The PDK used here is IHP SG13G2 with a modified .lib file: the timing, capacitance and power values were changed, while the .lef, .gds and wire RC files are unchanged. All results below are for the modified .lib, and differ from what the original PDK gives.

[src/rtl/ac97_pkg.sv]
// rtl/ac97_pkg.sv - shared AC-97 frame geometry, tag positions and command record
package ac97_pkg;

  localparam int FRAME_BITS = 256;
  localparam int SLOT_BITS  = 20;

  // First bit_count of each slot; SLOT_END is the first bit after slot 4
  localparam int SLOT1    = 16;
  localparam int SLOT2    = 36;
  localparam int SLOT3    = 56;
  localparam int SLOT4    = 76;
  localparam int SLOT_END = 96;

  // Tag positions counted in transmit order (bit 0 is sent first)
  localparam int TAG_VALID       = 0;
  localparam int TAG_SLOT1       = 1;
  localparam int TAG_SLOT2       = 2;
  localparam int TAG_SLOT3       = 3;
  localparam int TAG_SLOT4       = 4;
  localparam int TAG_CODEC_READY = 0;

  typedef struct packed {
    logic [6:0]  addr;
    logic [15:0] data;
  } ac97_cmd_t;

  // Slot 0 word with its first-sent bit in the MSB
  function automatic logic [15:0] tag_word(input logic cmd);
    logic [15:0] w;
    w = '0;
    w[15-TAG_VALID] = 1'b1;
    w[15-TAG_SLOT1] = cmd;
    w[15-TAG_SLOT2] = cmd;
    w[15-TAG_SLOT3] = 1'b1;
    w[15-TAG_SLOT4] = 1'b1;
    return w;
  endfunction

endpackage

[src/rtl/ac97_frame_counter.sv]
// rtl/ac97_frame_counter.sv - bit counter producing sync, frame load and ready strobe
module ac97_frame_counter #(
  parameter int FRAME_BITS = 256,
  parameter int READY_BIT  = 128
) (
  input  logic       clock,
  input  logic       reset,
  output logic [7:0] bit_count,
  output logic [7:0] bit_next,
  output logic       sync,
  output logic       frame_load,
  output logic       capture_load,
  output logic       ready
);

  localparam logic [7:0] LAST     = 8'(FRAME_BITS - 1);
  localparam logic [7:0] READY_AT = 8'(READY_BIT);
  localparam logic [7:0] SYNC_END = 8'(ac97_pkg::SLOT1);

  always_comb begin
    bit_next = (bit_count == LAST) ? 8'd0 : bit_count + 8'd1;
  end

  assign frame_load   = !reset && (bit_count == LAST);
  assign capture_load = !reset && (bit_next == READY_AT);

  // sync and ready are registered from the next count so they line up with bit_count
  always_ff @(posedge clock) begin
    if (reset) begin
      bit_count <= LAST;
      sync      <= 1'b0;
      ready     <= 1'b0;
    end else begin
      bit_count <= bit_next;
      sync      <= (bit_next < SYNC_END);
      ready     <= (bit_next == READY_AT);
    end
  end

endmodule

[src/rtl/ac97_link.sv]
// rtl/ac97_link.sv - AC-97 controller link: frame serializer, slot 3/4 capture, command holder
module ac97_link import ac97_pkg::*; #(
  parameter int FRAME_BITS = 256,
  parameter int READY_BIT  = 128
) (
  input  logic        clock,
  input  logic        reset,
  output logic        ac97_sync,
  output logic        ac97_sdata_out,
  input  logic        ac97_sdata_in,
  output logic        ready,
  output logic        codec_ready,
  input  logic [19:0] left_in,
  input  logic [19:0] right_in,
  output logic [19:0] left_out,
  output logic [19:0] right_out,
  input  logic        cmd_valid,
  output logic        cmd_ready,
  input  logic [6:0]  cmd_addr,
  input  logic [15:0] cmd_data
);

  localparam logic [7:0] TX_END  = 8'(SLOT_END);
  localparam logic [7:0] L_FIRST = 8'(SLOT3 + 1);
  localparam logic [7:0] L_LAST  = 8'(SLOT4);
  localparam logic [7:0] R_FIRST = 8'(SLOT4 + 1);
  localparam logic [7:0] R_LAST  = 8'(SLOT_END);
  localparam logic [7:0] TAG_AT  = 8'(TAG_CODEC_READY + 1);

  logic [7:0]  bit_count;
  logic [7:0]  bit_next;
  logic        frame_load;
  logic        capture_load;

  ac97_cmd_t   cmd_hold;
  logic        pending;
  ac97_cmd_t   slot_cmd;
  logic        cmd_present;
  logic [19:0] tx_left;
  logic [19:0] tx_right;
  logic [19:0] rx_left_sr;
  logic [19:0] rx_right_sr;
  logic [0:SLOT_END-1] tx_frame;

  ac97_frame_counter #(
    .FRAME_BITS (FRAME_BITS),
    .READY_BIT  (READY_BIT)
  ) u_counter (
    .clock        (clock),
    .reset        (reset),
    .bit_count    (bit_count),
    .bit_next     (bit_next),
    .sync         (ac97_sync),
    .frame_load   (frame_load),
    .capture_load (capture_load),
    .ready        (ready)
  );

  assign cmd_ready = !pending;

  // Slots 0..4 in transmit order; everything past slot 4 is sent as zero
  assign tx_frame = {tag_word(cmd_present),
                     1'b0, slot_cmd.addr, 12'b0,
                     slot_cmd.data, 4'b0,
                     tx_left, tx_right};

  always_ff @(posedge clock) begin
    if (reset) begin
      ac97_sdata_out <= 1'b0;
    end else begin
      ac97_sdata_out <= (bit_next < TX_END) ? tx_frame[bit_next[6:0]] : 1'b0;
    end
  end

  // A command accepted on the load cycle misses this frame and goes out in the next
  always_ff @(posedge clock) begin
    if (reset) begin
      cmd_hold    <= '0;
      pending     <= 1'b0;
      slot_cmd    <= '0;
      cmd_present <= 1'b0;
      tx_left     <= '0;
      tx_right    <= '0;
    end else begin
      if (frame_load) begin
        tx_left     <= left_in;
        tx_right    <= right_in;
        cmd_present <= pending;
        if (pending) begin
          slot_cmd <= cmd_hold;
          pending  <= 1'b0;
        end else begin
          slot_cmd <= '0;
        end
      end
      if (cmd_valid && !pending) begin
        cmd_hold.addr <= cmd_addr;
        cmd_hold.data <= cmd_data;
        pending       <= 1'b1;
      end
    end
  end

  // The codec's bit k arrives one count late, so slot windows are shifted by one
  always_ff @(posedge clock) begin
    if (reset) begin
      rx_left_sr  <= '0;
      rx_right_sr <= '0;
      codec_ready <= 1'b0;
      left_out    <= '0;
      right_out   <= '0;
    end else begin
      if (bit_count == TAG_AT) begin
        codec_ready <= ac97_sdata_in;
      end
      if (bit_count >= L_FIRST && bit_count <= L_LAST) begin
        rx_left_sr <= {rx_left_sr[18:0], ac97_sdata_in};
      end
      if (bit_count >= R_FIRST && bit_count <= R_LAST) begin
        rx_right_sr <= {rx_right_sr[18:0], ac97_sdata_in};
      end
      if (capture_load) begin
        left_out  <= rx_left_sr;
        right_out <= rx_right_sr;
      end
    end
  end

endmodule
[config.mk]
export PLATFORM = ihp-sg13g2
export DESIGN_NAME = ac97_link
export DESIGN_NICKNAME = d
export VERILOG_FILES = /design/src/rtl/ac97_pkg.sv /design/src/rtl/ac97_frame_counter.sv /design/src/rtl/ac97_link.sv
export SDC_FILE = /design/constraint.sdc
export NUM_CORES = 1
export LEC_CHECK = 0
export CORE_ASPECT_RATIO = 0.5
export CORE_MARGIN = 20
export CORE_UTILIZATION = 55
export DETAILED_ROUTE_END_ITERATION = 8
export DONT_BUFFER_PORTS = 1
export LIB_FILES = /design/modified/sg13g2_stdcell_typ_1p20V_25C.lib
export PLACE_DENSITY = 0.72
export SYNTH_ARGS = -nofsm -noshare
export SYNTH_HDL_FRONTEND = slang
export SYNTH_SLANG_ARGS = --single-unit
[constraint.sdc]
create_clock -name clock -period 2.8 [get_ports clock]
set_clock_uncertainty 0.05 [all_clocks]
set_input_delay 0.56 -clock clock [delete_from_list [all_inputs] [get_ports clock]]
set_output_delay 0.56 -clock clock [all_outputs]
set_load 0.01 [all_outputs]
[ihp-sg13g2_excerpts/config.mk]
# Excerpt of ihp-sg13g2/config.mk
# A value set with ?= is a default, which the design's own settings replace.
export DONT_USE_CELLS += \
sg13g2_lgcp_1 \
sg13g2_sighold \
sg13g2_slgcp_1 \
sg13g2_dfrbp_2
export IO_PLACER_V ?= Metal2
export IO_PLACER_H ?= Metal3
export MIN_ROUTING_LAYER    ?= Metal2
export MAX_ROUTING_LAYER    ?= Metal5
[ihp-sg13g2_excerpts/tech.lef]
# Excerpt of ihp-sg13g2/lef/sg13g2_tech.lef
LAYER Metal2
  TYPE ROUTING ;
  DIRECTION VERTICAL ;
  PITCH 0.48 ;
  WIDTH 0.20 ;
END Metal2
LAYER Metal3
  TYPE ROUTING ;
  DIRECTION HORIZONTAL ;
  PITCH 0.42 ;
  WIDTH 0.20 ;
END Metal3
LAYER Metal4
  TYPE ROUTING ;
  DIRECTION VERTICAL ;
  PITCH 0.48 ;
  WIDTH 0.20 ;
END Metal4
LAYER Metal5
  TYPE ROUTING ;
  DIRECTION HORIZONTAL ;
  PITCH 0.42 ;
  WIDTH 0.20 ;
END Metal5
# Excerpt of ihp-sg13g2/lef/sg13g2_stdcell.lef
SITE CoreSite
  CLASS CORE ;
  SIZE 0.48 BY 3.78 ;
END CoreSite
[ihp-sg13g2_excerpts/setRC.tcl]
# Excerpt of ihp-sg13g2/setRC.tcl
# kohm/um and pF/um, for estimates until the routed wires are extracted.
set_layer_rc -layer Metal2 -resistance 2.53519E-03 -capacitance 1.69121E-04
set_layer_rc -layer Metal3 -resistance 1.54329E-03 -capacitance 1.82832E-04
set_layer_rc -layer Metal4 -resistance 6.31424E-04 -capacitance 1.66454E-04
set_layer_rc -layer Metal5 -resistance 6.84051E-04 -capacitance 8.57431E-05
set_wire_rc -signal -resistance 2.07259E-03 -capacitance 1.73072E-04
set_wire_rc -clock -resistance 2.48603E-03 -capacitance 1.44812E-04
[ihp-sg13g2_excerpts/modified/cells.lib]
/* Modified .lib (not the original IHP SG13G2 values) */
/* An excerpt, not the whole library; the values are the modified ones that the flow read. It holds,
   for a selection of cell families, the type with the most total area after synthesis (run 1). Some
   cells of the worst setup path after synthesis (run 1) are included. Delay tables are given for
   some arcs of that path, cut to the rows and columns near its slews and loads. Where several
   tables fit an arc's edges, the slowest sets its delay; tables that set no delay on this path are
   left out. Further tables are examples, with their first few index points only. Other cells,
   attributes and tables are omitted. */
/* /design/modified/sg13g2_stdcell_typ_1p20V_25C.lib (modified) */
library (sg13g2_stdcell_typ_1p20V_25C) {
  delay_model : table_lookup;
  capacitive_load_unit (1,pf);
  leakage_power_unit : "1pW";
  time_unit : "1ns";
  voltage_unit : "1V";
  nom_voltage : 1.2;
  power_lut_template (POWER_7x7ds1) {
    variable_1 : input_transition_time;
    variable_2 : total_output_net_capacitance;
  }
  lu_table_template (TIMING_DELAY_7x7ds1) {
    variable_1 : input_net_transition;
    variable_2 : total_output_net_capacitance;
  }
  power_lut_template (passive_POWER_7x1ds1) {
    variable_1 : input_transition_time;
  }
  cell (sg13g2_a22oi_1) {
    area : 10.8486;
    cell_leakage_power : 104.149;
    pin (Y) {
      direction : "output";
      function : "!((A1*A2)+(B1*B2))";
      max_capacitance : 0.3;
      timing () {
        related_pin : "A2";
        timing_sense : negative_unate;
        timing_type : combinational;
        when : "(A1 * B1)";
        cell_fall (TIMING_DELAY_7x7ds1) {
          index_1 ("0.0186, 0.0966");
          index_2 ("0.001, 0.0234");
          values ( \
            "0.0430602, 0.127583", \
            "0.0699283, 0.160809" \
          );
        }
      }
      internal_power () {
        related_pin : "B2";
        rise_power (POWER_7x7ds1) {
          index_1 ("0.0186, 0.0966, 0.174");
          index_2 ("0.001, 0.0234");
          values ( \
            "0.00247893, 0.00271301", \
            "0.00222526, 0.0024964", \
            "0.00227546, 0.00247781" \
          );
        }
      }
    }
    pin (A1) {
      direction : "input";
      capacitance : 0.00310361;
      rise_capacitance : 0.00308057;
      fall_capacitance : 0.00312665;
    }
    pin (A2) {
      direction : "input";
      capacitance : 0.00309569;
      rise_capacitance : 0.00314706;
      fall_capacitance : 0.00304433;
    }
    pin (B1) {
      direction : "input";
      capacitance : 0.00303787;
      rise_capacitance : 0.00317505;
      fall_capacitance : 0.0029007;
    }
    pin (B2) {
      direction : "input";
      capacitance : 0.00301539;
      rise_capacitance : 0.00307879;
      fall_capacitance : 0.002952;
    }
  }
  cell (sg13g2_and2_1) {
    area : 9.072;
    cell_leakage_power : 107.336;
    pin (X) {
      direction : "output";
      function : "(A*B)";
      max_capacitance : 0.3;
      timing () {
        related_pin : "B";
        timing_sense : positive_unate;
        timing_type : combinational;
        cell_rise (TIMING_DELAY_7x7ds1) {
          index_1 ("0.0186, 0.0966");
          index_2 ("0.001, 0.0234");
          values ( \
            "0.0595261, 0.117354", \
            "0.0854969, 0.143988" \
          );
        }
      }
    }
    pin (A) {
      direction : "input";
      capacitance : 0.0033816;
      rise_capacitance : 0.00338401;
      fall_capacitance : 0.00337918;
    }
    pin (B) {
      direction : "input";
      capacitance : 0.00337304;
      rise_capacitance : 0.00344403;
      fall_capacitance : 0.00330204;
    }
  }
  cell (sg13g2_buf_8) {
    area : 23.5872;
    cell_leakage_power : 380.98;
    pin (X) {
      direction : "output";
      function : "A";
      max_capacitance : 2.4;
      timing () {
        related_pin : "A";
        timing_sense : positive_unate;
        timing_type : combinational;
        cell_rise (TIMING_DELAY_7x7ds1) {
          index_1 ("0.0186, 0.0966, 0.174");
          index_2 ("0.001, 0.1872, 0.312");
          values ( \
            "0.0670445, 0.154453, 0.207094", \
            "0.112414, 0.201234, 0.253696", \
            "0.141931, 0.233107, 0.285456" \
          );
        }
      }
    }
    pin (A) {
      direction : "input";
      capacitance : 0.00856578;
      rise_capacitance : 0.00870885;
      fall_capacitance : 0.00842272;
    }
  }
  cell (sg13g2_dfrbpq_1) {
    area : 48.9888;
    cell_leakage_power : 265.468;
    pin (Q) {
      direction : "output";
      function : "IQ";
      max_capacitance : 0.3;
      timing () {
        related_pin : "CLK";
        timing_sense : non_unate;
        timing_type : rising_edge;
        cell_rise (TIMING_DELAY_7x7ds1) {
          index_1 ("0.0186, 0.0966");
          index_2 ("0.001, 0.0234");
          values ( \
            "0.14537, 0.206047", \
            "0.180311, 0.241523" \
          );
        }
      }
    }
    pin (CLK) {
      direction : "input";
      capacitance : 0.00268659;
      rise_capacitance : 0.00288027;
      fall_capacitance : 0.00246063;
      internal_power () {
        rise_power (passive_POWER_7x1ds1) {
          index_1 ("0.0186, 0.0966, 0.174");
          values ( \
            "0.0082851, 0.00799537, 0.00801517" \
          );
        }
      }
    }
    pin (D) {
      direction : "input";
      capacitance : 0.00137703;
      rise_capacitance : 0.00136724;
      fall_capacitance : 0.00138683;
    }
    pin (RESET_B) {
      direction : "input";
      capacitance : 0.00493406;
      rise_capacitance : 0.00494369;
      fall_capacitance : 0.00492603;
    }
    ff (IQ,IQN) {
      clear : "RESET_B'";
      clocked_on : "CLK";
      next_state : "D";
    }
  }
  cell (sg13g2_inv_1) {
    area : 5.4432;
    cell_leakage_power : 66.1534;
    pin (Y) {
      direction : "output";
      function : "!(A)";
      max_capacitance : 0.3;
      timing () {
        related_pin : "A";
        timing_sense : negative_unate;
        timing_type : combinational;
        cell_rise (TIMING_DELAY_7x7ds1) {
          index_1 ("0.0186, 0.0966");
          index_2 ("0.001, 0.0234");
          values ( \
            "0.0170687, 0.0704644", \
            "0.0330617, 0.105725" \
          );
        }
      }
    }
    pin (A) {
      direction : "input";
      capacitance : 0.00312552;
      rise_capacitance : 0.00318193;
      fall_capacitance : 0.00306912;
    }
  }
  cell (sg13g2_mux4_1) {
    area : 38.1024;
    cell_leakage_power : 362.681;
    pin (X) {
      direction : "output";
      function : "(A0*(!S0*!S1))+(A1*(S0*!S1))+(A2*(!S0*S1))+(A3*(S0*S1))";
      max_capacitance : 0.3;
      timing () {
        related_pin : "A0";
        timing_sense : positive_unate;
        timing_type : combinational;
        cell_rise (TIMING_DELAY_7x7ds1) {
          index_1 ("0.0186, 0.0966");
          index_2 ("0.001, 0.0234, 0.039");
          values ( \
            "0.10587, 0.167225, 0.201849", \
            "0.131243, 0.192703, 0.22734" \
          );
        }
      }
    }
    pin (A0) {
      direction : "input";
      capacitance : 0.0027824;
      rise_capacitance : 0.00282588;
      fall_capacitance : 0.00273892;
    }
    pin (A1) {
      direction : "input";
      capacitance : 0.00275974;
      rise_capacitance : 0.00280055;
      fall_capacitance : 0.00271894;
    }
    pin (A2) {
      direction : "input";
      capacitance : 0.00278105;
      rise_capacitance : 0.0028228;
      fall_capacitance : 0.0027393;
    }
    pin (A3) {
      direction : "input";
      capacitance : 0.00284281;
      rise_capacitance : 0.00288339;
      fall_capacitance : 0.00280222;
    }
    pin (S0) {
      direction : "input";
      capacitance : 0.00824878;
      rise_capacitance : 0.00983066;
      fall_capacitance : 0.0066669;
    }
    pin (S1) {
      direction : "input";
      capacitance : 0.00501805;
      rise_capacitance : 0.0050733;
      fall_capacitance : 0.0049628;
    }
  }
  cell (sg13g2_nand2_1) {
    area : 7.2576;
    cell_leakage_power : 44.6851;
    pin (Y) {
      direction : "output";
      function : "!(A*B)";
      max_capacitance : 0.3;
      timing () {
        related_pin : "A";
        timing_sense : negative_unate;
        timing_type : combinational;
        cell_rise (TIMING_DELAY_7x7ds1) {
          index_1 ("0.0186, 0.0966, 0.174");
          index_2 ("0.001, 0.0234, 0.039");
          values ( \
            "0.0222636, 0.0851231, 0.127494", \
            "0.0428315, 0.126923, 0.170805", \
            "0.0530957, 0.160042, 0.209165" \
          );
        }
      }
      internal_power () {
        related_pin : "B";
        rise_power (POWER_7x7ds1) {
          index_1 ("0.0186, 0.0966, 0.174");
          index_2 ("0.001, 0.0234");
          values ( \
            "0.00157288, 0.00169185", \
            "0.00144987, 0.00158208", \
            "0.00154368, 0.00153236" \
          );
        }
      }
    }
    pin (A) {
      direction : "input";
      capacitance : 0.00285707;
      rise_capacitance : 0.00289836;
      fall_capacitance : 0.00281578;
    }
    pin (B) {
      direction : "input";
      capacitance : 0.00294834;
      rise_capacitance : 0.00306507;
      fall_capacitance : 0.0028316;
    }
  }
  cell (sg13g2_nor2_1) {
    area : 7.2576;
    cell_leakage_power : 49.7541;
    pin (Y) {
      direction : "output";
      function : "!(A+B)";
      max_capacitance : 0.3;
    }
    pin (A) {
      direction : "input";
      capacitance : 0.00307109;
      rise_capacitance : 0.0030423;
      fall_capacitance : 0.00309987;
    }
    pin (B) {
      direction : "input";
      capacitance : 0.00294825;
      rise_capacitance : 0.0030227;
      fall_capacitance : 0.00287379;
    }
  }
  cell (sg13g2_nor3_2) {
    area : 16.3296;
    pin (Y) {
      direction : "output";
      function : "!(A+B+C)";
      max_capacitance : 0.6;
      timing () {
        related_pin : "A";
        timing_sense : negative_unate;
        timing_type : combinational;
        cell_rise (TIMING_DELAY_7x7ds1) {
          index_1 ("0.0966, 0.174");
          index_2 ("0.001, 0.0468");
          values ( \
            "0.106277, 0.338096", \
            "0.122948, 0.362441" \
          );
        }
      }
    }
    pin (A) {
      direction : "input";
      capacitance : 0.00581729;
      rise_capacitance : 0.00575085;
      fall_capacitance : 0.00588372;
    }
    pin (B) {
      direction : "input";
      capacitance : 0.00580932;
      rise_capacitance : 0.00580765;
      fall_capacitance : 0.00581097;
    }
    pin (C) {
      direction : "input";
      capacitance : 0.00562757;
      rise_capacitance : 0.00580058;
      fall_capacitance : 0.00545455;
    }
  }
  cell (sg13g2_o21ai_1) {
    area : 9.072;
    cell_leakage_power : 83.5824;
    pin (Y) {
      direction : "output";
      function : "!((A1+A2)*B1)";
      max_capacitance : 0.3;
      timing () {
        related_pin : "A1";
        timing_sense : negative_unate;
        timing_type : combinational;
        cell_rise (TIMING_DELAY_7x7ds1) {
          index_1 ("0.0186, 0.0966");
          index_2 ("0.001, 0.0234");
          values ( \
            "0.0534732, 0.178902", \
            "0.0762786, 0.204826" \
          );
        }
      }
    }
    pin (A1) {
      direction : "input";
      capacitance : 0.00340527;
      rise_capacitance : 0.00349882;
      fall_capacitance : 0.00331171;
    }
    pin (A2) {
      direction : "input";
      capacitance : 0.00337401;
      rise_capacitance : 0.00356282;
      fall_capacitance : 0.0031852;
    }
    pin (B1) {
      direction : "input";
      capacitance : 0.00324173;
      rise_capacitance : 0.00333262;
      fall_capacitance : 0.00315084;
    }
  }
  cell (sg13g2_or3_1) {
    area : 12.7008;
    cell_leakage_power : 93.8807;
    pin (X) {
      direction : "output";
      function : "(A+B+C)";
      max_capacitance : 0.3;
      timing () {
        related_pin : "A";
        timing_sense : positive_unate;
        timing_type : combinational;
        cell_rise (TIMING_DELAY_7x7ds1) {
          index_1 ("0.0186, 0.0966");
          index_2 ("0.001, 0.0234, 0.039");
          values ( \
            "0.0451895, 0.0925379, 0.123135", \
            "0.0738094, 0.121434, 0.152003" \
          );
        }
      }
    }
    pin (A) {
      direction : "input";
      capacitance : 0.0025164;
      rise_capacitance : 0.00252667;
      fall_capacitance : 0.00250615;
    }
    pin (B) {
      direction : "input";
      capacitance : 0.0024518;
      rise_capacitance : 0.00248745;
      fall_capacitance : 0.00241615;
    }
    pin (C) {
      direction : "input";
      capacitance : 0.00233099;
      rise_capacitance : 0.00242441;
      fall_capacitance : 0.00223758;
    }
  }
  cell (sg13g2_tiehi) {
    area : 7.2576;
    cell_leakage_power : 29.033;
    pin (L_HI) {
      direction : "output";
      function : "1";
    }
  }
  cell (sg13g2_xnor2_1) {
    area : 14.5152;
    cell_leakage_power : 118.808;
    pin (Y) {
      direction : "output";
      function : "!(A^B)";
      max_capacitance : 0.3;
      timing () {
        related_pin : "A";
        timing_sense : non_unate;
        timing_type : combinational;
        cell_rise (TIMING_DELAY_7x7ds1) {
          index_1 ("0.0186, 0.0966, 0.174");
          index_2 ("0.001, 0.0234, 0.039");
          values ( \
            "0.042429, 0.145404, 0.215551", \
            "0.0639115, 0.170495, 0.240926", \
            "0.0772568, 0.192166, 0.263206" \
          );
        }
      }
    }
    pin (A) {
      direction : "input";
      capacitance : 0.00522826;
      rise_capacitance : 0.00525913;
      fall_capacitance : 0.0051974;
    }
    pin (B) {
      direction : "input";
      capacitance : 0.00473213;
      rise_capacitance : 0.00475194;
      fall_capacitance : 0.00471232;
    }
  }
}
# results with the modified .lib
==> After elaboration in Yosys (flattened, before gate mapping) <==
Cells that the tools add are included.
{ "classes": {"n_addsub": 1, "eq_ne": 3, "n_lt_le_gt_ge": 7, "bitwise": 2, "n_reduce_logical": 9, "n_mux": 7} }
{ "op_table": {"columns": ["op", "count"], "rows": [
  ["23-bit 2-to-1 mux", 1],
  ["8-bit equality test, second input constant", 2],
  ["8-bit by 7-bit less-or-equal comparator with 1-bit output, second input constant", 2],
  ["8-bit by 1-bit adder with 8-bit output, second input constant", 1],
  ["8-bit by 1-bit equality test with 1-bit output, second input constant", 1],
  ["8-bit by 6-bit greater-or-equal comparator with 1-bit output, second input constant", 1],
  ["8-bit by 7-bit greater-or-equal comparator with 1-bit output, second input constant", 1],
  ["8-bit greater-or-equal comparator, second input constant", 1],
  ["8-bit by 5-bit less-than comparator with 1-bit output, second input constant", 1],
  ["8-bit by 7-bit less-than comparator with 1-bit output, second input constant", 1],
  ["8-bit 2-to-1 mux", 1],
  ["7-bit inverter with 8-bit output", 1],
  ["1-bit binary-select mux with 7-bit select", 1],
  ["1-bit logical AND", 5],
  ["1-bit 2-to-1 mux", 4],
  ["1-bit zero test", 2],
  ["2-bit nonzero test", 1],
  ["2-bit OR reduction", 1],
  ["1-bit inverter", 1]
]} }
{ "totals": {"register_bits": 180, "wordCells": 46, "out_inout_bits": 45, "inputBits": 67} }

==> Depth between registers and ports, before layout <==
Gate-level depths: netlist (run 1).
{ "depth": {"depth_word": 6, "depth_mapped": 10, "ltp_nobuf": 6} }

==> Hierarchy <==
Synthesis (run 1) repeated with hierarchy kept, for this count alone.
{ "unflattened": {"cells_unflattened": 812, "hier_area_um2": 14913.4} }
{ "by_module_without_submodules": {"columns": ["module", "cells_each", "seq_area_each_um2", "area_each_um2", "instances"], "rows": [
  ["ac97_link", 761, 8328.1, 13999.0, 1],
  ["ac97_frame_counter", 51, 489.9, 914.4, 1]
]} }

==> Worst setup path after synthesis (run 1) <==
OpenSTA, ideal clock, no wires.
{ "synth_timing": {"path_type": "input to register", "start": "in reset", "end": "reg slot_cmd[19] (netlist bit)", "path_buffers": 4, "cell_stages": 8, "setup_time_ns": 0.106, "setup_slack_ns": 1.333, "required_ns": 2.644, "arrival_ns": 1.310, "cell_sequence": "buf_1 > nor3_2 > buf_8 > and2_1 > buf_8 > buf_16 > a22oi_1 > inv_1"} }
{ "synth_between": {"elab_chain_cells": 2} }
{ "synth_rtl": {"columns": ["element", "line_no", "text"], "rows": [
  ["from (decl)", "ac97_link.sv:7", "input logic reset,"],
  ["1-bit zero test", "ac97_frame_counter.sv:24", "assign frame_load = !reset && (bit_count == LAST);"],
  ["1-bit logical AND", "ac97_frame_counter.sv:24", null],
  ["to (signal assigned)", "ac97_link.sv:90", "slot_cmd <= cmd_hold;"],
  ["to (decl)", "ac97_link.sv:37", "ac97_cmd_t slot_cmd;"]
]} }
Several ways; a longest one is shown, not always the timed one.
A chain may end at the register's enable or synchronous reset.

==> Final worst setup path (run 1) <==
{ "layout_timing": {"start": "reg u_counter.bit_count[2]", "end": "reg tx_left[12]"} }
{ "layout_between": {"elab_chain_cells": 2} }
{ "layout_rtl": {"columns": ["element", "line_no", "text"], "rows": [
  ["from (decl)", "ac97_frame_counter.sv:8", "output logic [7:0] bit_count,"],
  ["from (signal assigned)", "ac97_frame_counter.sv:34", "bit_count <= bit_next;"],
  ["8-bit equality test", "ac97_frame_counter.sv:24", null],
  ["1-bit logical AND", "ac97_frame_counter.sv:24", null],
  ["to (signal assigned)", "ac97_link.sv:86", "tx_left <= left_in;"],
  ["to (decl)", "ac97_link.sv:39", "logic [19:0] tx_left;"]
]} }
Every way passes these cells.

==> The excerpt's cells in the synthesized netlist (run 1) <==
{ "synth_cell_usage": {"columns": ["cell_type", "count", "total_area_um2"], "rows": [
  ["dfrbpq_1", 180, 8818.0],
  ["nand2_1", 178, 1291.9],
  ["a22oi_1", 71, 770.3],
  ["o21ai_1", 51, 462.7],
  ["buf_8", 19, 448.2],
  ["inv_1", 71, 386.5],
  ["mux4_1", 10, 381.0],
  ["nor2_1", 16, 116.1],
  ["or3_1", 5, 63.5],
  ["xnor2_1", 4, 58.1],
  ["and2_1", 5, 45.4],
  ["nor3_2", 1, 16.3],
  ["tiehi", 1, 7.3],
  ["other types (20)", 213, 2141.0],
  ["all cells", 825, 15006.0]
]} }

==> Cell delays on the worst setup path before layout (run 1) <==
OpenSTA, ideal clock, no wires.
{ "synth_path_start": {"path_type": "input to register", "input_arrival_ns": 0.5600} }
{ "synth_arcs": {"columns": ["cell_type", "pins", "edge_in_out", "input_transition_ns", "load_cap_pF", "arc_delay_ns"], "rows": [
  ["buf_1", "A to X", "fall to fall", 0.0000, 0.0240, 0.1214],
  ["nor3_2", "A to Y", "fall to rise", 0.0979, 0.0087, 0.1456],
  ["buf_8", "A to X", "rise to rise", 0.1187, 0.0197, 0.1298],
  ["and2_1", "B to X", "rise to rise", 0.0337, 0.0087, 0.0845],
  ["buf_8", "A to X", "rise to rise", 0.0415, 0.0473, 0.1022],
  ["buf_16", "A to X", "rise to rise", 0.0452, 0.0310, 0.0897],
  ["a22oi_1", "A2 to Y", "rise to fall", 0.0275, 0.0031, 0.0540],
  ["inv_1", "A to Y", "fall to rise", 0.0427, 0.0014, 0.0230]
]} }
{ "synth_path_end": {"arrival_ns": 1.3102, "required_ns": 2.6437, "setup_slack_ns": 1.3335} }

# results with the modified .lib
==> results of run 1 <==
==> path summary, 6_finish.rpt <==
check	startpoint	end	slack, ns	cells past startpoint
worst max-delay path	u_counter.bit_count[2]	tx_left[12]	0.84	8
worst min-delay path	reset	cmd_hold[20]	0.11	1
worst max register to register	u_counter.bit_count[2]	tx_left[12]	0.84	8
worst min register to register	rx_left_sr[6]	left_out[6]	0.22	2
==> cell usage in the layout (no fill, tap or decap), types with 12 or more instances in the layout <==
cell      count
a21oi_1      68
a22oi_1      71
buf_1        73
buf_16       16
buf_2        12
buf_8        33
dfrbpq_1    180
inv_1        71
nand2_1     178
nand2b_1     45
nor2_1       16
o21ai_1      51
tiehi       180
==> state kept, by name, indices dropped and copies added, names as in the netlist, 8 cells and up <==
name	count
tx_right	20
rx_right_sr	20
left_out	20
u_counter.bit_count	8
slot_cmd	23
rx_left_sr	20
tx_left	20
cmd_hold	23
right_out	20
==> report_power, final <==
part	internal (W)	switching (W)
Combinational	0.000116	0.000266
Sequential	0.00273	0.0000583
Clock	0.00125	0.000811
Total	0.00409	0.00114
==> worst register-to-register path, stage delays in order, from the launching register on <==
cell      delay [ns]
dfrbpq_1        0.22
and4_2          0.21
nand3_1         0.21
nor3_2          0.23
buf_1           0.27
buf_1           0.26
buf_1           0.27
a22oi_1         0.12
inv_1           0.03
==> layer usage <==
metal | share of wire | vias up | global-route usage
Metal1 | - | 3239 | -
Metal2 | 0.56 | 2623 | 0.205
Metal3 | 0.42 | 98 | 0.118
Metal4 | 0.019 | 2 | 0.000209
Metal5 | 0.00028 | - | 0
==> layout make-up <==
cell class / count / area (µm²) / share of cell area
Sequential cell: 180 / 8820 / 0.502
Inverter: 71 / 386 / 0.0220
Multi-Input combinational cell: 508 / 4900 / 0.279
Timing Repair Buffer: 73 / 530 / 0.0302
Clock buffer: 61 / 1610 / 0.0919
Tie cell: 180 / 1310 / 0.0744
==> synth_stat cells <==
cell type and instances:
a21o_1 4, a21oi_1 68, a21oi_2 1, a221oi_1 6, a22oi_1 71, and2_1 5
and4_1 2, and4_2 1, buf_1 30, buf_16 2, buf_2 12, buf_4 2
buf_8 19, dfrbpq_1 180, inv_1 71, mux2_1 10, mux4_1 10, nand2_1 178
nand2b_1 45, nand3_1 9, nand3b_1 2, nand4_1 3, nor2_1 16, nor2_2 1
nor2b_1 5, nor3_1 5, nor3_2 1, nor4_1 2, o21ai_1 51, or2_1 3
or3_1 5, tiehi 1, xnor2_1 4
==> cells by family after synthesis <==
kind of cell,synth area share
mux,0.0375
compound gates,0.133
simple gates,0.152
buf+inv,0.0854
other cells,0.000484
flops,0.588
xor+xnor,0.00387
==> stage by stage <==
stage / power [W] / setup slack, ns
2_1_floorplan: 0.00313 / 1.33
3_3_place_gp: 0.00318 / 0.884
3_5_place_dp: 0.00318 / 0.876
4_1_cts: 0.00525 / 0.864
5_1_grt: 0.00542 / 0.700
6_report: 0.00523 / 0.837
==> metrics.cfg, run 1 <==
[place]
placedCellCount = 1012
numPortBuffers = 0
hpwl_mm = 18.6
place_congestion = 0.514
placed_cell_area_um2 = 15900

[global_routing]
grt_max_degree = 71
grt_pass1_wl_mm = 40.0
grt_pass1_vias = 6153
overflow = 0
grt_usage = 0.0781
antenna_found_initial = 0

[cts]
ctsResizeCount = 0
clockBufferDepth = 3
cts_tree = built
clkLatencyLatePin_ns = 0.45
postCtsHoldBufs = 0
h-tree-depth = 5
clkTransAtPathRegs_ns = 0.03
cts_setup_buffers = 0
numCtsBuffers = 49
cts.sinks = 180
cts-root-buf = buf_8

[routing]
drtIter0Drc = 245
num_vias = 5962
antenna_left = 0
route.detailed.drc = 0
dr_wl_metal3_mm = 10.5
vias_per_cell = 5.56
drt-metal2-wl_mm = 14.1
finalWirelength_mm = 25.2
route.metal4.wl_um = 486
drt-pass1-iter-count = 4
post_drt_wl_per_cell_um = 23.5

[critical_path]
crit_arrival_ns = 2.26
cp.required_ns = 3.10
path_delay_family = buffers and inverters
slowest_stage = buf_1
end_kind = flop
startpoint_type = flop
cp_cell_sequence = and4_2 > nand3_1 > nor3_2 > buf_1 > buf_1 > buf_1 > a22oi_1 > inv_1
crit_path_frequent_cell = buf_1
worstSetupPathType = flop to flop
cpPeakStageDelay_ns = 0.27
crit_buf_inv = 4
worstPathMaxFanout = 8

[cells_and_area]
nFillCells = 1262
area_growth_pct = 17.0
finalNonFillerCells = 1073
drive_gt1_frac = 0.0606
fin_nets = 1130
postLayoutCellArea_um2 = 17600
final_core_util = 0.664
diodes = 0

[floorplan]
coreArea_um2 = 26500
dieArea_um2 = 42900
die_height_um = 157
die_width_um = 274
nWellTaps = 0
rows = 30
io_pins = 112
start_util = 0.567

[timing]
setup_viol = 0
max_freq_mhz = 509
final_hold_viol_count = 0
setup-tns-final_ns = 0
fin_crit_sh = 0.701
maxSlewHeadroom = 0.868
timing.hold.ws_ns = 0.109
grt_setup_unrepaired = false
tightest_slew_ns = 0.331
finalMaxSlewViolations = 0
fanout_violations = 1
min_period_ns = 1.96

[yosys]
synth_area_per_cell_um2 = 18.2
synth_warnings = 1
syn-cell-area_um2 = 15000
synth_top_cell_by_area = dfrbpq_1
synth_top_area_share = 0.588
synth.distinct_cells = 33
syn_inst = 825
ys_seq_area_frac = 0.588
synth_seq_cells = 180
yosys-top-cells-area = dfrbpq_1 (59%), nand2_1 (8.6%), a22oi_1 (5.1%)

[run]
drv_cap = 0

[worst_hold_path]
hp-class = input port to flop

[outcome]
outcome = finished, violations left
violations = fanout limit

[power]
leakage_nw = 341
vdd_drop_max_uv = 6450
cellPowerDensity_nw_per_um2 = 298

Power figures use the tool's default switching activity.
==> run 2: changes to the inputs <==
==> constraint.sdc (replaced) <==
create_clock -name clock -period 1.85 [get_ports clock]
set_clock_uncertainty 0.05 [all_clocks]
set_input_delay 0.37 -clock clock [delete_from_list [all_inputs] [get_ports clock]]
set_output_delay 0.37 -clock clock [all_outputs]
set_load 0.01 [all_outputs]
# results with the modified .lib
==> run 2 against run 1 <==
Compared with the run above: the flow still finishes with violations (fanout limit); critical path depth unchanged; clock-buffer cell count unchanged; hold slack lost 0.076 ns; setup slack worse by 0.68 ns; critical path type unchanged; highest routed layer is now Metal4.
==> metrics.cfg, run 2 (synthesized netlist as in run 1, its figures left out) <==
[outcome]
outcome = finished, violations left
violations = fanout limit

[routing]
dr_wl_metal3_mm = 11.3  ; +6.9%
num_vias = 6324  ; +6.1%
drt-metal2-wl_mm = 15.6  ; +10%
top_layer = Metal4
route.detailed.drc = 0  ; unchanged
finalWirelength_mm = 27.5  ; +9.4%
drtIter0Drc = 266  ; +8.6%
route.metal4.wl_um = 660  ; +36%
antenna_left = 0  ; unchanged
drt-pass1-iter-count = 4  ; unchanged
post_drt_wl_per_cell_um = 23.8  ; +1.4%
vias_per_cell = 5.46  ; -1.7%

[timing]
setup_viol = 0  ; unchanged
final_hold_viol_count = 0  ; unchanged
maxSlewHeadroom = 0.852  ; -0.0162
grt_setup_unrepaired = false
layout_setup_ws_ns = 0.158  ; -0.679 ns
max_freq_mhz = 591  ; +16%
finalMaxSlewViolations = 0  ; unchanged
tightest_slew_ns = 0.372  ; +0.0407 ns
fin_crit_sh = 0.915  ; +0.214
fanout_violations = 1  ; unchanged
min_period_ns = 1.69  ; -0.271 ns
timing.hold.ws_ns = 0.0330  ; -0.0757 ns
setup-tns-final_ns = 0  ; unchanged

[floorplan]
io_pins = 112  ; unchanged
rows = 30  ; unchanged
dieArea_um2 = 42900  ; unchanged
nWellTaps = 0  ; unchanged
die_width_um = 274  ; unchanged
start_util = 0.567  ; unchanged
die_height_um = 157  ; unchanged
coreArea_um2 = 26500  ; unchanged

[place]
numPortBuffers = 0  ; unchanged
hpwl_mm = 18.6  ; about the same
placedCellCount = 1021  ; +0.89%
place_congestion = 0.522  ; +1.6%
place_ws_ns = 0.167  ; -0.709 ns

[cells_and_area]
area_growth_pct = 25.7
drive_gt1_frac = 0.0682  ; +0.00764
fin_nets = 1215  ; +7.5%
diodes = 0  ; unchanged
final_cell_mix = dfrbpq_1 (180), tiehi (180), nand2_1 (178), buf_1 (80)
finalNonFillerCells = 1158  ; +7.9%
top_regs = cmd_hold: 23 flops, slot_cmd: 23 flops
final_core_util = 0.713  ; +0.0493

[critical_path]
startpoint_type = flop
rrSetupSlack_ns = 0.16  ; -0.68 ns
reg2reg_to = left_out[15]
reg2reg_depth = 8  ; unchanged
cp.required_ns = 2.14  ; -0.96 ns
cp-startpoint = u_counter.bit_count[1]
worstSetupPathType = flop to flop
crit_arrival_ns = 1.98  ; -0.28 ns
end_kind = flop
worstPathMaxFanout = 8  ; unchanged
critical_path.reg2reg.startpoint = u_counter.bit_count[1]

[cts]
cts-root-buf = buf_8
h-tree-depth = 5  ; unchanged
numCtsBuffers = 49  ; unchanged
cts_setup_buffers = 0  ; unchanged
clockBufferDepth = 3  ; unchanged
cts_tree = built
clkTransAtPathRegs_ns = 0.03  ; about the same
cts.sinks = 180  ; unchanged
clkLatencyLatePin_ns = 0.46  ; about the same

[power]
leakage_nw = 323  ; -5.5%
cellPowerDensity_nw_per_um2 = 427  ; +43%
vdd_drop_max_uv = 7150  ; +11%

[global_routing]
grt_pass1_vias = 6658  ; +8.2%
grt_usage = 0.0840  ; +0.00591
grt_pass1_wl_mm = 43.0  ; +7.6%
grt_max_degree = 67  ; -5.6%
antenna_found_initial = 0  ; unchanged
overflow = 0  ; unchanged

[run]
drv_cap = 0  ; unchanged

[worst_hold_path]
hp-class = input port to flop
hold_path.startpoint = ac97_sdata_in
worstHoldPathCells = 2  ; +1
min_to = codec_ready

-- run 2: changes by cell type in the layout (fill, tap and decap cells not counted) --
cell	delta
a21oi_1	-1
buf_4	+2
a21oi_2	+1
buf_8	+4
dlygate4sd3_1	+65
buf_2	+7
buf_1	+7
-- run 2: worst max path at each step --
| stage | end | slack (ns) | depth (start not counted) |
|---|---|---|---|
| 2_1_floorplan | slot_cmd[19] | 0.47 | 10 |
| 3_5_place_dp | rx_right_sr[5] | 0.17 | 10 |
| 4_1_cts | u_counter.bit_count[1] | 0.04 | 2 |
| 6_report | left_out[15] | 0.16 | 8 |
| 3_3_place_gp | right_out[12] | 0.25 | 8 |
| 5_1_grt | right_out[12] | 0.02 | 8 |
-- run 2: repair_timing --
item,in CTS,in global routing
setup endpoints to repair,0,3
gates resized for setup,0,1
hold buffers,65,0
endpoints found under the hold margin,106,0
-- run 2: metal layers --
metal	GRT usage	vias up
Metal4	0.00146	0
Metal3	0.125	101
Metal1	-	3400
Metal5	0	-
Metal2	0.223	2823
-- run 2: layout make-up --
type	instances	area (µm²)
clock buffers	61	1610
fillers	1136	7590
inverters	71	386
multi-input cells	508	4910
flip-flops and latches	180	8820
tie cells	180	1310
repair buffers	158	1830
-- run 2: per-stage QoR --
| step | total power (W) | cell area, µm² |
|---|---|---|
| 2_1_floorplan | 0.00473 | 16300 |
| 6_report | 0.00805 | 18900 |
| 5_1_grt | 0.00835 | 18900 |
| 3_5_place_dp | 0.00484 | 16100 |
| 4_1_cts | 0.00807 | 18800 |
| 3_3_place_gp | 0.00482 | 16100 |
-- run 2: power breakdown --
part / internal (W) / switching, W
Clock: 0.00189 / 0.00125
Combinational: 0.000246 / 0.000443
Sequential: 0.00413 / 0.0000913
-- run 2: worst max-delay path: stages, from the launching register on --
cell      delay [ns]
dfrbpq_1        0.23
and4_2          0.20
nand3_1         0.20
nor2_2          0.17
and2_1          0.18
buf_2           0.19
buf_1           0.22
nand2_1         0.09
o21ai_1         0.04
==> run 3: changes to the inputs <==
--- a/config.mk
+++ b/config.mk
@@ -12,6 +12,7 @@
 export DONT_BUFFER_PORTS = 1
 export LIB_FILES = /design/modified/sg13g2_stdcell_typ_1p20V_25C.lib
 export PLACE_DENSITY = 0.72
+export REMOVE_ABC_BUFFERS = 1
 export SYNTH_ARGS = -nofsm -noshare
 export SYNTH_HDL_FRONTEND = slang
 export SYNTH_SLANG_ARGS = --single-unit
# results with the modified .lib
==> run 3 against run 2 <==
Compared with the run above: the flow still finishes with violations (fanout limit); maximum frequency fell by 2.2%; sequential power hardly changed; sequential share of layout area rose by 0.068 points; clock power about the same; cell area decreased by 0.14%; critical endpoint is now tx_left[2].
==> metrics.cfg, run 3 (synthesized netlist as in run 1, its figures left out) <==
[cts]
cts.sinks = 180  ; unchanged
clockBufferDepth = 3  ; unchanged
numCtsBuffers = 49  ; unchanged
cts_tree = built
ctsResizeCount = 0  ; unchanged
clkTransAtPathRegs_ns = 0.04  ; about the same
h-tree-depth = 5  ; unchanged
clkLatencyLatePin_ns = 0.46  ; about the same
cts_setup_buffers = 0  ; unchanged
cts-root-buf = buf_8

[critical_path]
reg2reg_depth = 8  ; unchanged
startpoint_type = flop
cp-startpoint = u_counter.bit_count[0]
crit_end = tx_left[2]
slowest_stage = dfrbpq_1
worstSetupPathType = flop to flop
critical_path.reg2reg.startpoint = u_counter.bit_count[0]
reg2reg_to = tx_left[2]
cp_cell_sequence = and4_2 > nand3_1 > nor2_2 > a21oi_2 > buf_8 > buf_1 > a22oi_1 > inv_1
worstPathMaxFanout = 8  ; unchanged
rrSetupSlack_ns = 0.12  ; -0.04 ns
cpPeakStageDelay_ns = 0.23  ; about the same
end_kind = flop
cp.required_ns = 2.15  ; about the same
crit_arrival_ns = 2.03  ; +0.05 ns

[cells_and_area]
fin_nets = 1214  ; -0.082%
finalNonFillerCells = 1157  ; -0.086%
final_core_util = 0.712  ; -0.00103
top_regs = cmd_hold: 23 flops, slot_cmd: 23 flops
area_growth_pct = 25.5
regArea_um2 = 8820  ; unchanged
nFillCells = 1177  ; +3.6%
multiInputGateArea_um2 = 4900  ; -0.11%
drive_gt1_frac = 0.0640  ; -0.00426
diodes = 0  ; unchanged
postLayoutCellArea_um2 = 18800  ; -0.14%
final_cell_mix = dfrbpq_1 (180), tiehi (180), nand2_1 (178), buf_1 (81)

[timing]
min_period_ns = 1.73  ; +0.0388 ns
setup_viol = 0  ; unchanged
maxSlewHeadroom = 0.858  ; +0.00591
tightest_slew_ns = 0.357  ; -0.0148 ns
setup-tns-final_ns = 0  ; unchanged
max_freq_mhz = 578  ; -2.2%
layout_setup_ws_ns = 0.119  ; -0.0388 ns
finalMaxSlewViolations = 0  ; unchanged
fanout_violations = 1  ; unchanged
grt_setup_unrepaired = false
final_hold_viol_count = 0  ; unchanged
fin_crit_sh = 0.936  ; +0.0210

[global_routing]
overflow = 0  ; unchanged
grt_pass1_wl_mm = 43.9  ; +2.0%
grt_pass1_vias = 6678  ; +0.30%
antenna_found_initial = 0  ; unchanged
grt_max_degree = 37  ; -45%
grt_usage = 0.0856  ; +0.00161

[routing]
route.detailed.drc = 0  ; unchanged
vias_per_cell = 5.56  ; +1.8%
route.metal4.wl_um = 898  ; +36%
drt-metal2-wl_mm = 16.1  ; +3.2%
antenna_left = 0  ; unchanged
drtIter0Drc = 337  ; +27%
finalWirelength_mm = 28.0  ; +1.7%
drt-pass1-iter-count = 5  ; +1
num_vias = 6431  ; +1.7%
dr_wl_metal3_mm = 11.0  ; -2.4%
post_drt_wl_per_cell_um = 24.2  ; +1.8%

[worst_hold_path]
hold_path.startpoint = ac97_sdata_in
hp-class = input port to flop

[floorplan]
io_pins = 112  ; unchanged
dieArea_um2 = 42900  ; unchanged
start_util = 0.567  ; unchanged
rows = 30  ; unchanged
die_width_um = 274  ; unchanged
nWellTaps = 0  ; unchanged
die_height_um = 157  ; unchanged
coreArea_um2 = 26500  ; unchanged

[place]
place_ws_ns = 0.241  ; +0.0743 ns
placedCellCount = 1019  ; -0.20%
placed_cell_area_um2 = 16100  ; -0.29%
numPortBuffers = 0  ; unchanged
place_congestion = 0.502  ; -3.7%
hpwl_mm = 19.0  ; +2.1%

[outcome]
violations = fanout limit
outcome = finished, violations left

[power]
leakage_nw = 318  ; -1.4%
vdd_drop_max_uv = 6280  ; -12%
cellPowerDensity_nw_per_um2 = 427  ; +0.15%

[run]
drv_cap = 0  ; unchanged

[run 3: changes by cell type in the layout (fill, tap and decap cells not counted), sizes merged]
cell / change
buf: -3
dlygate4sd3: +2
[run 3: per-layer routing]
layer | share of wire | vias up | track usage
Metal5 | 0.00018 | - | 0
Metal4 | 0.032 | 2 | 0.00105
Metal3 | 0.39 | 164 | 0.122
Metal2 | 0.58 | 2862 | 0.234
Metal1 | - | 3403 | -
[run 3: area by class of cell]
type,count,area share
Clock buffer,61,0.0856
Inverter,71,0.0205
Multi-Input combinational cell,508,0.260
Sequential cell,180,0.468
Tie cell,180,0.0694
Timing Repair Buffer,157,0.0960
[run 3: where the power goes]
group          internal [W]  total, W  switching, W
logic              0.000240  0.000687      0.000448
clock network       0.00189   0.00314       0.00125
registers           0.00413   0.00422     0.0000910
[run 3: worst min-delay path by stage]
stage                         end  slack, ns  cells after the start
detailed placement  right_out[19]       0.21                      2
global route          codec_ready       0.02                      2
finish                codec_ready       0.04                      2
global placement     left_out[19]       0.20                      2
floorplan            left_out[19]       0.19                      2
CTS                   codec_ready       0.02                      2
[run 3: through the flow]
step,power [W],hold WS (ns)
after floorplan,0.00463,0.189
after global placement,0.00481,0.198
after detailed placement,0.00483,0.209
after CTS,0.00804,0.0217
after global routing,0.00834,0.0217
final,0.00805,0.0402
[run 3: what timing repair did]
action	in CTS	in global routing
endpoints found under the hold margin	78	0
endpoints found under the setup margin	0	0
hold buffers	67	0
[run 3: worst max-delay path: cells and delay by family, from the launching register on]
kind	cells	cell delay (ns)
flip-flops	1	0.23
buffers and inverters	3	0.42
AND/OR/NAND/NOR	3	0.57
AO/OA/AOI/OAI	2	0.35
